<file path="src/rtl/box_filter_param.sv">
// box_filter_param: raster-scan box filter with edge clamping
// and an optional adaptive-threshold output stage.
module box_filter_param #(
    parameter int WIDTH_BITS  = 8,
    parameter int HEIGHT_BITS = 8,
    parameter int RADIUS      = 1
) (
    input  logic                   clock,
    input  logic                   reset,
    input  logic                   iStart,
    input  logic                   iMode,
    input  logic [7:0]             iOffset,
    output logic [WIDTH_BITS-1:0]  oImageCol,
    output logic [HEIGHT_BITS-1:0] oImageRow,
    input  logic [7:0]             iImageData,
    output logic [WIDTH_BITS-1:0]  oResultCol,
    output logic [HEIGHT_BITS-1:0] oResultRow,
    output logic [7:0]             oResultData,
    output logic                   oResultWren,
    output logic                   busy,
    output logic                   finished
);

    localparam int N     = 2 * RADIUS + 1;
    localparam int NSQ   = N * N;
    localparam int KW    = $clog2(N);
    localparam int ACC_W = 8 + $clog2(NSQ);
    localparam int RECIP = (65536 + NSQ - 1) / NSQ;
    localparam int PW    = ACC_W + 17;
    localparam int CW    = WIDTH_BITS + 5;
    localparam int RW    = HEIGHT_BITS + 5;

    localparam logic [KW-1:0] K_LAST = KW'(N - 1);
    localparam logic [KW-1:0] K_MID  = KW'(RADIUS);

    typedef enum logic [2:0] {
        IDLE,
        READ,
        DRAIN,
        WRITE,
        DONE
    } stateType;

    stateType state;
    stateType nextState;

    logic [WIDTH_BITS-1:0]  col;
    logic [HEIGHT_BITS-1:0] row;
    logic [KW-1:0]          kx;
    logic [KW-1:0]          ky;
    logic [ACC_W-1:0]       sum;
    logic [7:0]             centre;
    logic [7:0]             offset;
    logic                   mode;
    logic                   sampleValid;
    logic                   sampleCentre;

    logic [CW-1:0]          colWide;
    logic [RW-1:0]          rowWide;
    logic [WIDTH_BITS-1:0]  clampCol;
    logic [HEIGHT_BITS-1:0] clampRow;
    logic [PW-1:0]          prod;
    logic [PW-1:0]          meanWide;
    logic [7:0]             mean;
    logic [7:0]             thr;
    logic [7:0]             pixOut;

    wire kLast   = (kx == K_LAST) && (ky == K_LAST);
    wire lastPix = (&col) && (&row);

    // State register; reset aborts a run immediately
    always_ff @(posedge clock or negedge reset) begin
        if (!reset) state <= IDLE;
        else        state <= nextState;
    end

    // Next-state logic
    always_comb begin
        nextState = state;
        unique case (state)
            IDLE, DONE: if (iStart) nextState = READ;
            READ:       if (kLast) nextState = DRAIN;
            DRAIN:      nextState = WRITE;
            WRITE:      nextState = lastPix ? DONE : READ;
            default:    nextState = IDLE;
        endcase
    end

    // Scan counters, window accumulator and latched run settings
    always_ff @(posedge clock or negedge reset) begin
        if (!reset) begin
            col          <= '0;
            row          <= '0;
            kx           <= '0;
            ky           <= '0;
            sum          <= '0;
            centre       <= '0;
            offset       <= '0;
            mode         <= 1'b0;
            sampleValid  <= 1'b0;
            sampleCentre <= 1'b0;
        end else begin
            sampleValid  <= (state == READ);
            sampleCentre <= (state == READ) && (kx == K_MID) && (ky == K_MID);
            if (sampleValid) begin
                sum <= sum + ACC_W'(iImageData);
                if (sampleCentre) centre <= iImageData;
            end
            unique case (state)
                IDLE, DONE: begin
                    if (iStart) begin
                        mode   <= iMode;
                        offset <= iOffset;
                        col    <= '0;
                        row    <= '0;
                        kx     <= '0;
                        ky     <= '0;
                        sum    <= '0;
                    end
                end
                READ: begin
                    if (kx == K_LAST) begin
                        kx <= '0;
                        ky <= (ky == K_LAST) ? '0 : ky + 1'b1;
                    end else begin
                        kx <= kx + 1'b1;
                    end
                end
                WRITE: begin
                    sum <= '0;
                    col <= col + 1'b1;
                    if (&col) row <= row + 1'b1;
                end
                default: ;
            endcase
        end
    end

    // Window address with edge replication, mean and threshold datapath
    always_comb begin
        colWide = {5'b0, col} + CW'(kx) - CW'(RADIUS);
        rowWide = {5'b0, row} + RW'(ky) - RW'(RADIUS);
        if (colWide[CW-1])                   clampCol = '0;
        else if (|colWide[CW-2:WIDTH_BITS])  clampCol = '1;
        else                                 clampCol = colWide[WIDTH_BITS-1:0];
        if (rowWide[RW-1])                   clampRow = '0;
        else if (|rowWide[RW-2:HEIGHT_BITS]) clampRow = '1;
        else                                 clampRow = rowWide[HEIGHT_BITS-1:0];
        prod     = PW'(sum) * PW'(RECIP);
        meanWide = prod >> 16;
        mean     = (|meanWide[PW-1:8]) ? 8'hFF : meanWide[7:0];
        thr      = (mean > offset) ? mean - offset : 8'd0;
        pixOut   = mode ? ((centre > thr) ? 8'hFF : 8'h00) : mean;
    end

    // Port drive; addresses and data are zero outside their active states
    always_comb begin
        oImageCol   = '0;
        oImageRow   = '0;
        oResultData = '0;
        if (state == READ) begin
            oImageCol = clampCol;
            oImageRow = clampRow;
        end
        if (state == WRITE) oResultData = pixOut;
        oResultWren = (state == WRITE);
        oResultCol  = col;
        oResultRow  = row;
        busy        = (state == READ) || (state == DRAIN) || (state == WRITE);
        finished    = (state == DONE);
    end

endmodule

</file>
<file path="config.mk">
export PLATFORM = ihp-sg13g2
export DESIGN_NAME = box_filter_param
export DESIGN_NICKNAME = d
export VERILOG_FILES = /design/src/rtl/box_filter_param.sv
export SDC_FILE = /design/constraint.sdc
export NUM_CORES = 1
export LEC_CHECK = 0
export ABC_CLOCK_PERIOD_IN_PS = 5120
export BUFFER_PORTS_ARGS = -buffer_cell sg13g2_buf_4
export CAP_MARGIN = 10
export CORE_ASPECT_RATIO = 1.75
export CORE_UTILIZATION = 46
export DETAILED_ROUTE_END_ITERATION = 7
export PLACE_DENSITY_LB_ADDON = 0.05
export SYNTH_ARGS = -nofsm -noshare
export SYNTH_HDL_FRONTEND = slang
export SYNTH_SLANG_ARGS = --single-unit
export TNS_END_PERCENT = 100
</file>
<file path="constraint.sdc">
create_clock -name clock -period 5.12 [get_ports clock]
set_input_delay 0.512 -clock clock [delete_from_list [all_inputs] [get_ports clock]]
set_output_delay 0.512 -clock clock [all_outputs]
set_load 0.03 [all_outputs]
</file>
==> results of run 1 <==
==> per-stage QoR <==
step | hold slack [ns] | area (sq um) | setup TNS (ns) | cells
after floorplan | 0.274 | 14000 | 0 | 1177
after global placement | 0.311 | 14400 | 0 | 1226
after detailed placement | 0.313 | 14400 | 0 | 1226
after CTS | 0.327 | 14600 | 0 | 1237
after global routing | 0.347 | 15300 | -0.502 | 1312
final | 0.315 | 15300 | 0 | 1312
==> cell type report <==
cell class                 instances  area, sq um  share of cell area
clock inverter                     2         10.9            0.000713
clock buffer                       9          212              0.0139
sequential                        54         2650               0.173
inverter                          41          236              0.0155
timing repair buffer             228         2190               0.143
multi-input combinational        978         9960               0.653
==> layer usage <==
layer | part of all wire | vias to the layer above
Metal2 | 0.58 | 4085
Metal1 | - | 4340
Metal4 | 0.089 | 4
Metal3 | 0.33 | 397
Metal5 | 0.00020 | -
==> what timing repair did <==
action                     in CTS  in global routing
hold endpoints to repair        0                  0
setup endpoints to repair       0                  8
gates resized for setup         0                 22
setup buffers                   0                 75
==> state kept, by name, indices dropped and copies added, names as in the netlist <==
name          count
ky                2
sampleCentre      1
mode              1
centre            8
sum              12
offset            8
oResultCol        8
oResultRow        8
state             3
sampleValid       1
kx                2
==> cell usage in the layout (no fill, tap or decap), drive strengths merged <==
| cell | n |
|---|---|
| nand4 | 10 |
| nor3 | 36 |
| xor2 | 25 |
| mux2 | 25 |
| nand2b | 36 |
| nor2 | 136 |
| and3 | 11 |
| a21o | 34 |
| or2 | 24 |
| inv | 43 |
| nor4 | 9 |
| xnor2 | 90 |
| dfrbpq | 54 |
| or4 | 5 |
| and4 | 9 |
| buf | 237 |
| a21oi | 97 |
| o21ai | 130 |
| and2 | 39 |
| nand3b | 9 |
| nor2b | 28 |
| nand3 | 41 |
| nand2 | 117 |
| a221oi | 30 |
| or3 | 7 |
| a22oi | 30 |
==> critical path, delay by kind of cell, from the launching register on <==
kind | cells | cell delay (ns)
simple gates | 4 | 0.43
buf+inv | 23 | 1.74
xor+xnor | 5 | 1.04
flops | 1 | 0.22
compound gates | 4 | 0.75
==> how the worst max path moves through the flow <==
stage,from,to,slack (ns),cells past startpoint
after CTS,sum[6]$_DFF_PN0_,oResultData[0],0.05,25
after global placement,sum[6]$_DFF_PN0_,oResultData[1],0.28,25
after global routing,sum[6]$_DFF_PN0_,oResultData[6],-0.07,28
after floorplan,sum[2]$_DFF_PN0_,oResultData[1],1.06,28
after detailed placement,sum[6]$_DFF_PN0_,oResultData[0],0.27,25
final,sum[6]$_DFF_PN0_,oResultData[3],0.24,36
==> logic make-up after synthesis <==
family	count (synthesis)	share of synthesized area
AND/OR/NAND/NOR	517	0.322
AO/OA/AOI/OAI	321	0.234
XOR/XNOR	115	0.119
multiplexers	25	0.0326
buffers and inverters	145	0.102
flip-flops	54	0.189
==> out/results.tsv, run 1 <==
metric	value	unit
vias in the first global route	7759	
GRT Overall Usage	0.104	
Mapped Cells	1177	
nets	1332	
Core ar.	29800	sq um
fin. max-slew vios	0	
CTS Buffer Depth	2	
Most common cell on crit path	buf_1	
first-pass GRT wire length	52.3	mm
synth unique cells	42	
Mapped Avg Cell Area	11.9	sq um
initial cell density of the core	0.469	
Sinks on Clock Net	54	
dpl ws	0.265	ns
grt Metal4 use	0.00721	
final worst slack	0.243	ns
GRT Metal2 Usage	0.317	
Tapcells	0	
Yosys top cell by area	dfrbpq_1	
fill count	1919	
synth warn	1	
DR vias	8826	
fmax	0.205	GHz
die area	44300	sq um
register bit total from synthesis	54	
CTS tree	built	
final wirelength	34.8	mm
RePlAce Congestion	0.510	
top-level I/O count	63	
share of cells above drive strength 1	0.104	
Rows	60	
Setup crit end kind	output pin	
fin crit share	0.952	
Post-CTS Hold Buffers	0	
syn_nets	1197	
final hold vios	0	
wire length on Metal3	11.6	mm
Avg Vias per Cell	6.73	
worst slew margin relative to its limit	0.843	
crit path time final	4.88	ns
DR pass1 iterations	7	
Crit Path Class	flop to output pin	
global route total overflow	0	
drt initial violations	555	
number of antenna violations at the first check in global routing	0	
Synth Flop Type	dfrbpq_1	
CTS H-Tree Depth	3	
Metal4 routed WL	3.11	mm
CP max-delay cell	a221oi_1	
actual transition at the worst max-transition pin	0.392	ns
Skew-Pair Late Insertion Delay	0.18	ns
TritonCTS Buffers	9	
GR peak layer	Metal2	
CP max stage delay	0.30	ns
status	finished, final reports clean	
skew final	0.00544	ns
GR Util Metal3	0.118	
Post-synth top cells	133 x nor2_1, 130 x o21ai_1, 116 x nand2_1	
Startpoint Class	flop	
Yosys top cell area share	0.189	
FF-to-FF path depth	22	
min-delay src	centre[4]$_DFFE_PN0P_	
clock root buffer	buf_8	
cell count of the worst hold path	2	
Metal2 WL	20.1	mm
count leader, synth	nor2_1	
die height	266	um
R2R setup slack	2.54	ns
drt wl/cell	26.5	um
area delta synth->final	9.15	%
hpwl dp	28.8	mm
max_cap viols	0	
RR Endpoint	sum[11]$_DFF_PN0_	
sequential fraction of the synthesis area	0.189	
Die Width	167	um
min-delay worst type	flop to flop	
Buffers on Ports	62	
Synth Cell Area	14000	sq um
clk slew on worst S/H paths	0.03	ns
largest net degree at the start of global routing	9	
DRT antenna net count	0	
DR DRC count	0	
Util after Layout	0.512	
Synth area leaders	dfrbpq_1 19%, xnor2_1 9.3%, o21ai_1 8.4%	
Hold Path End	centre[4]$_DFFE_PN0P_	
CP max FO	6	
max-fanout violation count	0	
Reg-to-Reg Start	sum[0]$_DFF_PN0_	
Ant. Diodes	0	
CP arrival	4.36	ns
final setup vio count	0	
Req. time, crit path	4.61	ns
Power of run 1 is not shown: default switching activity piles up to over one toggle a cycle in this logic, so the estimate is an artifact.
==> run 2, diff against run 1 <==
- CORE_MARGIN: unset -> 35
- CTS_CLUSTER_SIZE: unset -> 5
==> run 2 against run 1 <==
Effect of this change:
- clock skew is essentially flat
- critical path depth shrank 9
- maximum frequency grew 0.95%
- largest cell class unchanged
==> out/results.tsv, run 2 (synthesized netlist as in run 1, its figures left out) <==
metric	value	unit
actual transition at the worst max-transition pin	0.388	ns
Tapcells	0	
hpwl dp	30.5	mm
R2R setup slack	2.55	ns
min-delay src	centre[4]$_DFFE_PN0P_	
global route total overflow	0	
Core ar.	29800	sq um
TritonCTS Buffers	9	
status	finished, final reports clean	
fill count	1948	
nets	1318	
dpl ws	0.149	ns
final wirelength	36.3	mm
Avg Vias per Cell	6.74	
DRT antenna net count	0	
Ant. Diodes	0	
clock root buffer	buf_8	
largest net degree at the start of global routing	9	
max_cap viols	0	
fin. max-slew vios	0	
CP arrival	4.32	ns
cell count of the worst hold path	2	
final worst slack	0.289	ns
GRT Overall Usage	0.0769	
drt initial violations	770	
CTS H-Tree Depth	3	
min-delay worst type	flop to flop	
vias in the first global route	7748	
skew final	0.00585	ns
clk slew on worst S/H paths	0.04	ns
DR pass1 iterations	5	
Die Width	202	um
fin crit share	0.944	
Rows	60	
Most common cell on crit path	a221oi_1	
final hold vios	0	
commonest non-fill, non-tap cell in the layout	nor2_1	
RePlAce Congestion	0.509	
Biggest register	sum	
RR Endpoint	sum[11]$_DFF_PN0_	
top-level I/O count	63	
Register Area	2650	sq um
area of the multi-input gates	9950	sq um
Crit Path Class	flop to output pin	
first-pass GRT wire length	54.3	mm
CP max FO	8	
CP max stage delay	0.31	ns
Setup crit end kind	output pin	
drt wl/cell	27.9	um
DR DRC count	0	
DR vias	8755	
Hold Path End	centre[4]$_DFFE_PN0P_	
die height	301	um
crit path time final	4.83	ns
worst slew margin relative to its limit	0.845	
max reg flops	12	
initial cell density of the core	0.469	
Sinks on Clock Net	54	
Req. time, crit path	4.61	ns
Skew-Pair Late Insertion Delay	0.18	ns
Buffers on Ports	62	
fmax	0.207	GHz
Startpoint Class	flop	
FF-to-FF path depth	22	
CTS tree	built	
Reg-to-Reg Start	sum[0]$_DFF_PN0_	
CTS Buffer Depth	2	
area delta synth->final	8.09	%
final setup vio count	0	
most frequent cells in the layout	132 x nor2_1, 130 x o21ai_1, 122 x buf_1	
share of cells above drive strength 1	0.104	
die area	60700	sq um
number of antenna violations at the first check in global routing	0	
CP max-delay cell	a221oi_1	
max-fanout violation count	0	
==> run 2: cell count changes in the layout (fill, tap and decap cells not counted), moves of 2 or more <==
cell    previous run  this run
buf_2             25        30
nor4_2             5         3
buf_4             65        62
nor4_1             4         6
buf_1            137       122
==> run 2: per-layer routing <==
metal	global-route usage	vias to the layer above	routed length [um]
Metal1	-	4320	-
Metal3	0.0913	368	12500
Metal4	0.00570	6	3280
Metal5	0	-	23
Metal2	0.228	4061	20500
==> run 2: worst max-delay path by stage <==
stage	from	to	slack [ns]	depth (start not counted)
6_report	sum[3]$_DFF_PN0_	oResultData[4]	0.29	27
5_1_grt	sum[8]$_DFF_PN0_	oResultData[7]	-0.009	27
4_1_cts	sum[6]$_DFF_PN0_	oResultData[7]	0.07	26
3_5_place_dp	sum[4]$_DFF_PN0_	oResultData[7]	0.15	25
3_3_place_gp	sum[4]$_DFF_PN0_	oResultData[1]	0.18	25
2_1_floorplan	sum[2]$_DFF_PN0_	oResultData[1]	1.06	28
==> run 2: area by class of cell <==
cell class / count / share of cell area
inverter: 41 / 0.0156
clock buffer: 9 / 0.0140
multi-input combinational: 978 / 0.658
sequential: 54 / 0.175
timing repair buffer: 214 / 0.136
clock inverter: 2 / 0.000720
==> run 2: per-stage QoR <==
step                      std cells  area [sq um]  utilization  setup TNS [ns]  hold WS [ns]
after CTS                      1253         14700        0.493               0         0.324
after floorplan                1177         14000            -               0         0.274
after detailed placement       1234         14400        0.483               0         0.305
after global placement         1234         14400        0.483               0         0.316
after global routing           1298         15100        0.507         -0.0107         0.344
final                          1298         15100        0.507               0         0.321
==> run 2: worst max-delay path, delay by kind of cell, from the launching register on <==
kind | cells | cell delay, ns
simple gates | 11 | 1.68
compound gates | 12 | 1.65
buf+inv | 4 | 0.54
flops | 1 | 0.25
==> run 2: timing repair <==
action                     CTS  global route
pin swaps                    2            27
setup endpoints to repair    8             8
gates resized for setup      0            17
setup buffers                8            45
hold buffers                 0             0
Power of run 2 is left out for the same reason.
==> run 3, diff against run 2 <==
--- a/config.mk
+++ b/config.mk
@@ -15,4 +15,5 @@
 export DETAILED_ROUTE_END_ITERATION = 7
 export PLACE_DENSITY_LB_ADDON = 0.05
+export REMOVE_ABC_BUFFERS = 1
 export SYNTH_ARGS = -nofsm -noshare
 export SYNTH_HDL_FRONTEND = slang
==> constraint.sdc (replaced) <==
create_clock -name clock -period 5.12 [get_ports clock]
set_input_delay 1.024 -clock clock [delete_from_list [all_inputs] [get_ports clock]]
set_output_delay 1.024 -clock clock [all_outputs]
set_load 0.03 [all_outputs]
==> run 3 against run 2 <==
Effect of this change:
- via count increased by 2.5%
- utilization grew 4.4 points
- hold slack lost 0.022 ns
- routed wire length down 0.75%
- non-clock buffer count increased by 99
- critical path type unchanged
==> out/results.tsv, run 3 (synthesized netlist as in run 1, its figures left out) <==
metric	value	unit
status	finished, final reports clean	
Die Width	202	um
fin crit share	0.994	
CTS Buffer Depth	2	
drt initial violations	701	
wire length on Metal3	13.0	mm
DR vias	8973	
DR pass1 iterations	5	
worst slew margin relative to its limit	0.844	
fin. max-slew vios	0	
number of antenna violations at the first check in global routing	0	
Biggest register	sum	
max-fanout violation count	0	
CP max stage delay	0.22	ns
vias in the first global route	7930	
clock root buffer	buf_8	
Metal2 WL	20.3	mm
largest net degree at the start of global routing	9	
global route total overflow	0	
final wirelength	36.0	mm
Post-CTS Hold Buffers	0	
nets	1417	
die area	60700	sq um
CP arrival	4.07	ns
DRT antenna net count	0	
share of cells above drive strength 1	0.145	
Skew-Pair Late Insertion Delay	0.21	ns
Core ar.	29800	sq um
Tapcells	0	
most frequent cells in the layout	190 x buf_1, 130 x o21ai_1, 128 x nor2_1	
unrepaired setup endpoints after global routing	yes	
Sinks on Clock Net	54	
Startpoint Class	flop	
Setup crit end kind	output pin	
Crit Path Class	flop to output pin	
TritonCTS Buffers	9	
max_cap viols	0	
skew final	0.00331	ns
first-pass GRT wire length	53.7	mm
Buffers on Ports	62	
Avg Vias per Cell	6.42	
die height	301	um
fmax	0.196	GHz
area delta synth->final	17.4	%
hpwl dp	29.5	mm
CTS H-Tree Depth	3	
drt wl/cell	25.8	um
max reg flops	12	
DR DRC count	0	
top-level I/O count	63	
Metal4 routed WL	2.68	mm
clk slew on worst S/H paths	0.03	ns
final setup vio count	0	
actual transition at the worst max-transition pin	0.391	ns
Ant. Diodes	0	
commonest non-fill, non-tap cell in the layout	buf_1	
final hold vios	0	
min-delay worst type	flop to flop	
fill count	1840	
CTS tree	built	
initial cell density of the core	0.469	
Rows	60	
CP max FO	8	
crit path time final	5.09	ns
CP max-delay cell	dfrbpq_2	
RePlAce Congestion	0.517	
Most common cell on crit path	buf_1	
Req. time, crit path	4.10	ns
TNS Setup	0	ns
GRT Overall Usage	0.0750	
-- run 3: repair_timing --
action,4_1_cts,5_1_grt
setup buffers,22,71
gates cloned,0,0
endpoints found under the setup margin,8,8
pin swaps,21,82
resized for setup,9,73
-- run 3: worst paths after layout --
| kind | slack (ns) | cells after the start | endpoint | startpoint |
|---|---|---|---|---|
| min in group asynchronous | 1.03 | 1 | centre[1]$_DFFE_PN0P_ | reset |
| worst min-delay path | 0.30 | 2 | centre[4]$_DFFE_PN0P_ | centre[4]$_DFFE_PN0P_ |
| worst max-delay path | 0.03 | 32 | oResultData[4] | sum[3]$_DFF_PN0_ |
| worst max register to register | 2.54 | 22 | sum[11]$_DFF_PN0_ | sum[0]$_DFF_PN0_ |
| worst min register to register | 0.30 | 2 | centre[4]$_DFFE_PN0P_ | centre[4]$_DFFE_PN0P_ |
| max in group asynchronous | 3.53 | 3 | state[0]$_DFFE_PN0P_ | reset |
-- run 3: per-layer routing --
| layer | GRT usage | part of all wire | up-vias |
|---|---|---|---|
| Metal1 | - | - | 4520 |
| Metal2 | 0.221 | 0.56 | 4049 |
| Metal3 | 0.0923 | 0.36 | 404 |
| Metal4 | 0.00188 | 0.075 | 0 |
| Metal5 | 0 | 0 | - |
-- run 3: cell type report --
| class | instances | area [sq um] | area share |
|---|---|---|---|
| inverter | 41 | 241 | 0.0147 |
| clock inverter | 2 | 10.9 | 0.000663 |
| timing repair buffer | 313 | 3050 | 0.186 |
| sequential | 54 | 2660 | 0.162 |
| clock buffer | 9 | 386 | 0.0235 |
| multi-input combinational | 978 | 10100 | 0.613 |
-- run 3: stage by stage --
stage               instances  instance area (sq um)  utilization  hold WS (ns)  setup WS [ns]
floorplan                1073                  12800            -         0.274          0.341
global placement         1293                  14900        0.500         0.302         0.0557
detailed placement       1293                  14900        0.500         0.299         0.0757
CTS                      1326                  15600        0.522         0.302        0.00183
global route             1397                  16400        0.550         0.327         -0.242
finish                   1397                  16400        0.550         0.298         0.0295
-- run 3: critical path, delay by kind of cell, from the launching register on --
kind	cells	cell delay, ns
and+or+nand+nor	7	0.74
buffers and inverters	12	1.16
xor gates and xnor gates	2	0.30
AOI/OAI and AO/OA	10	1.26
muxes	1	0.16
DFF	1	0.22
Power of run 3 is left out for the same reason.
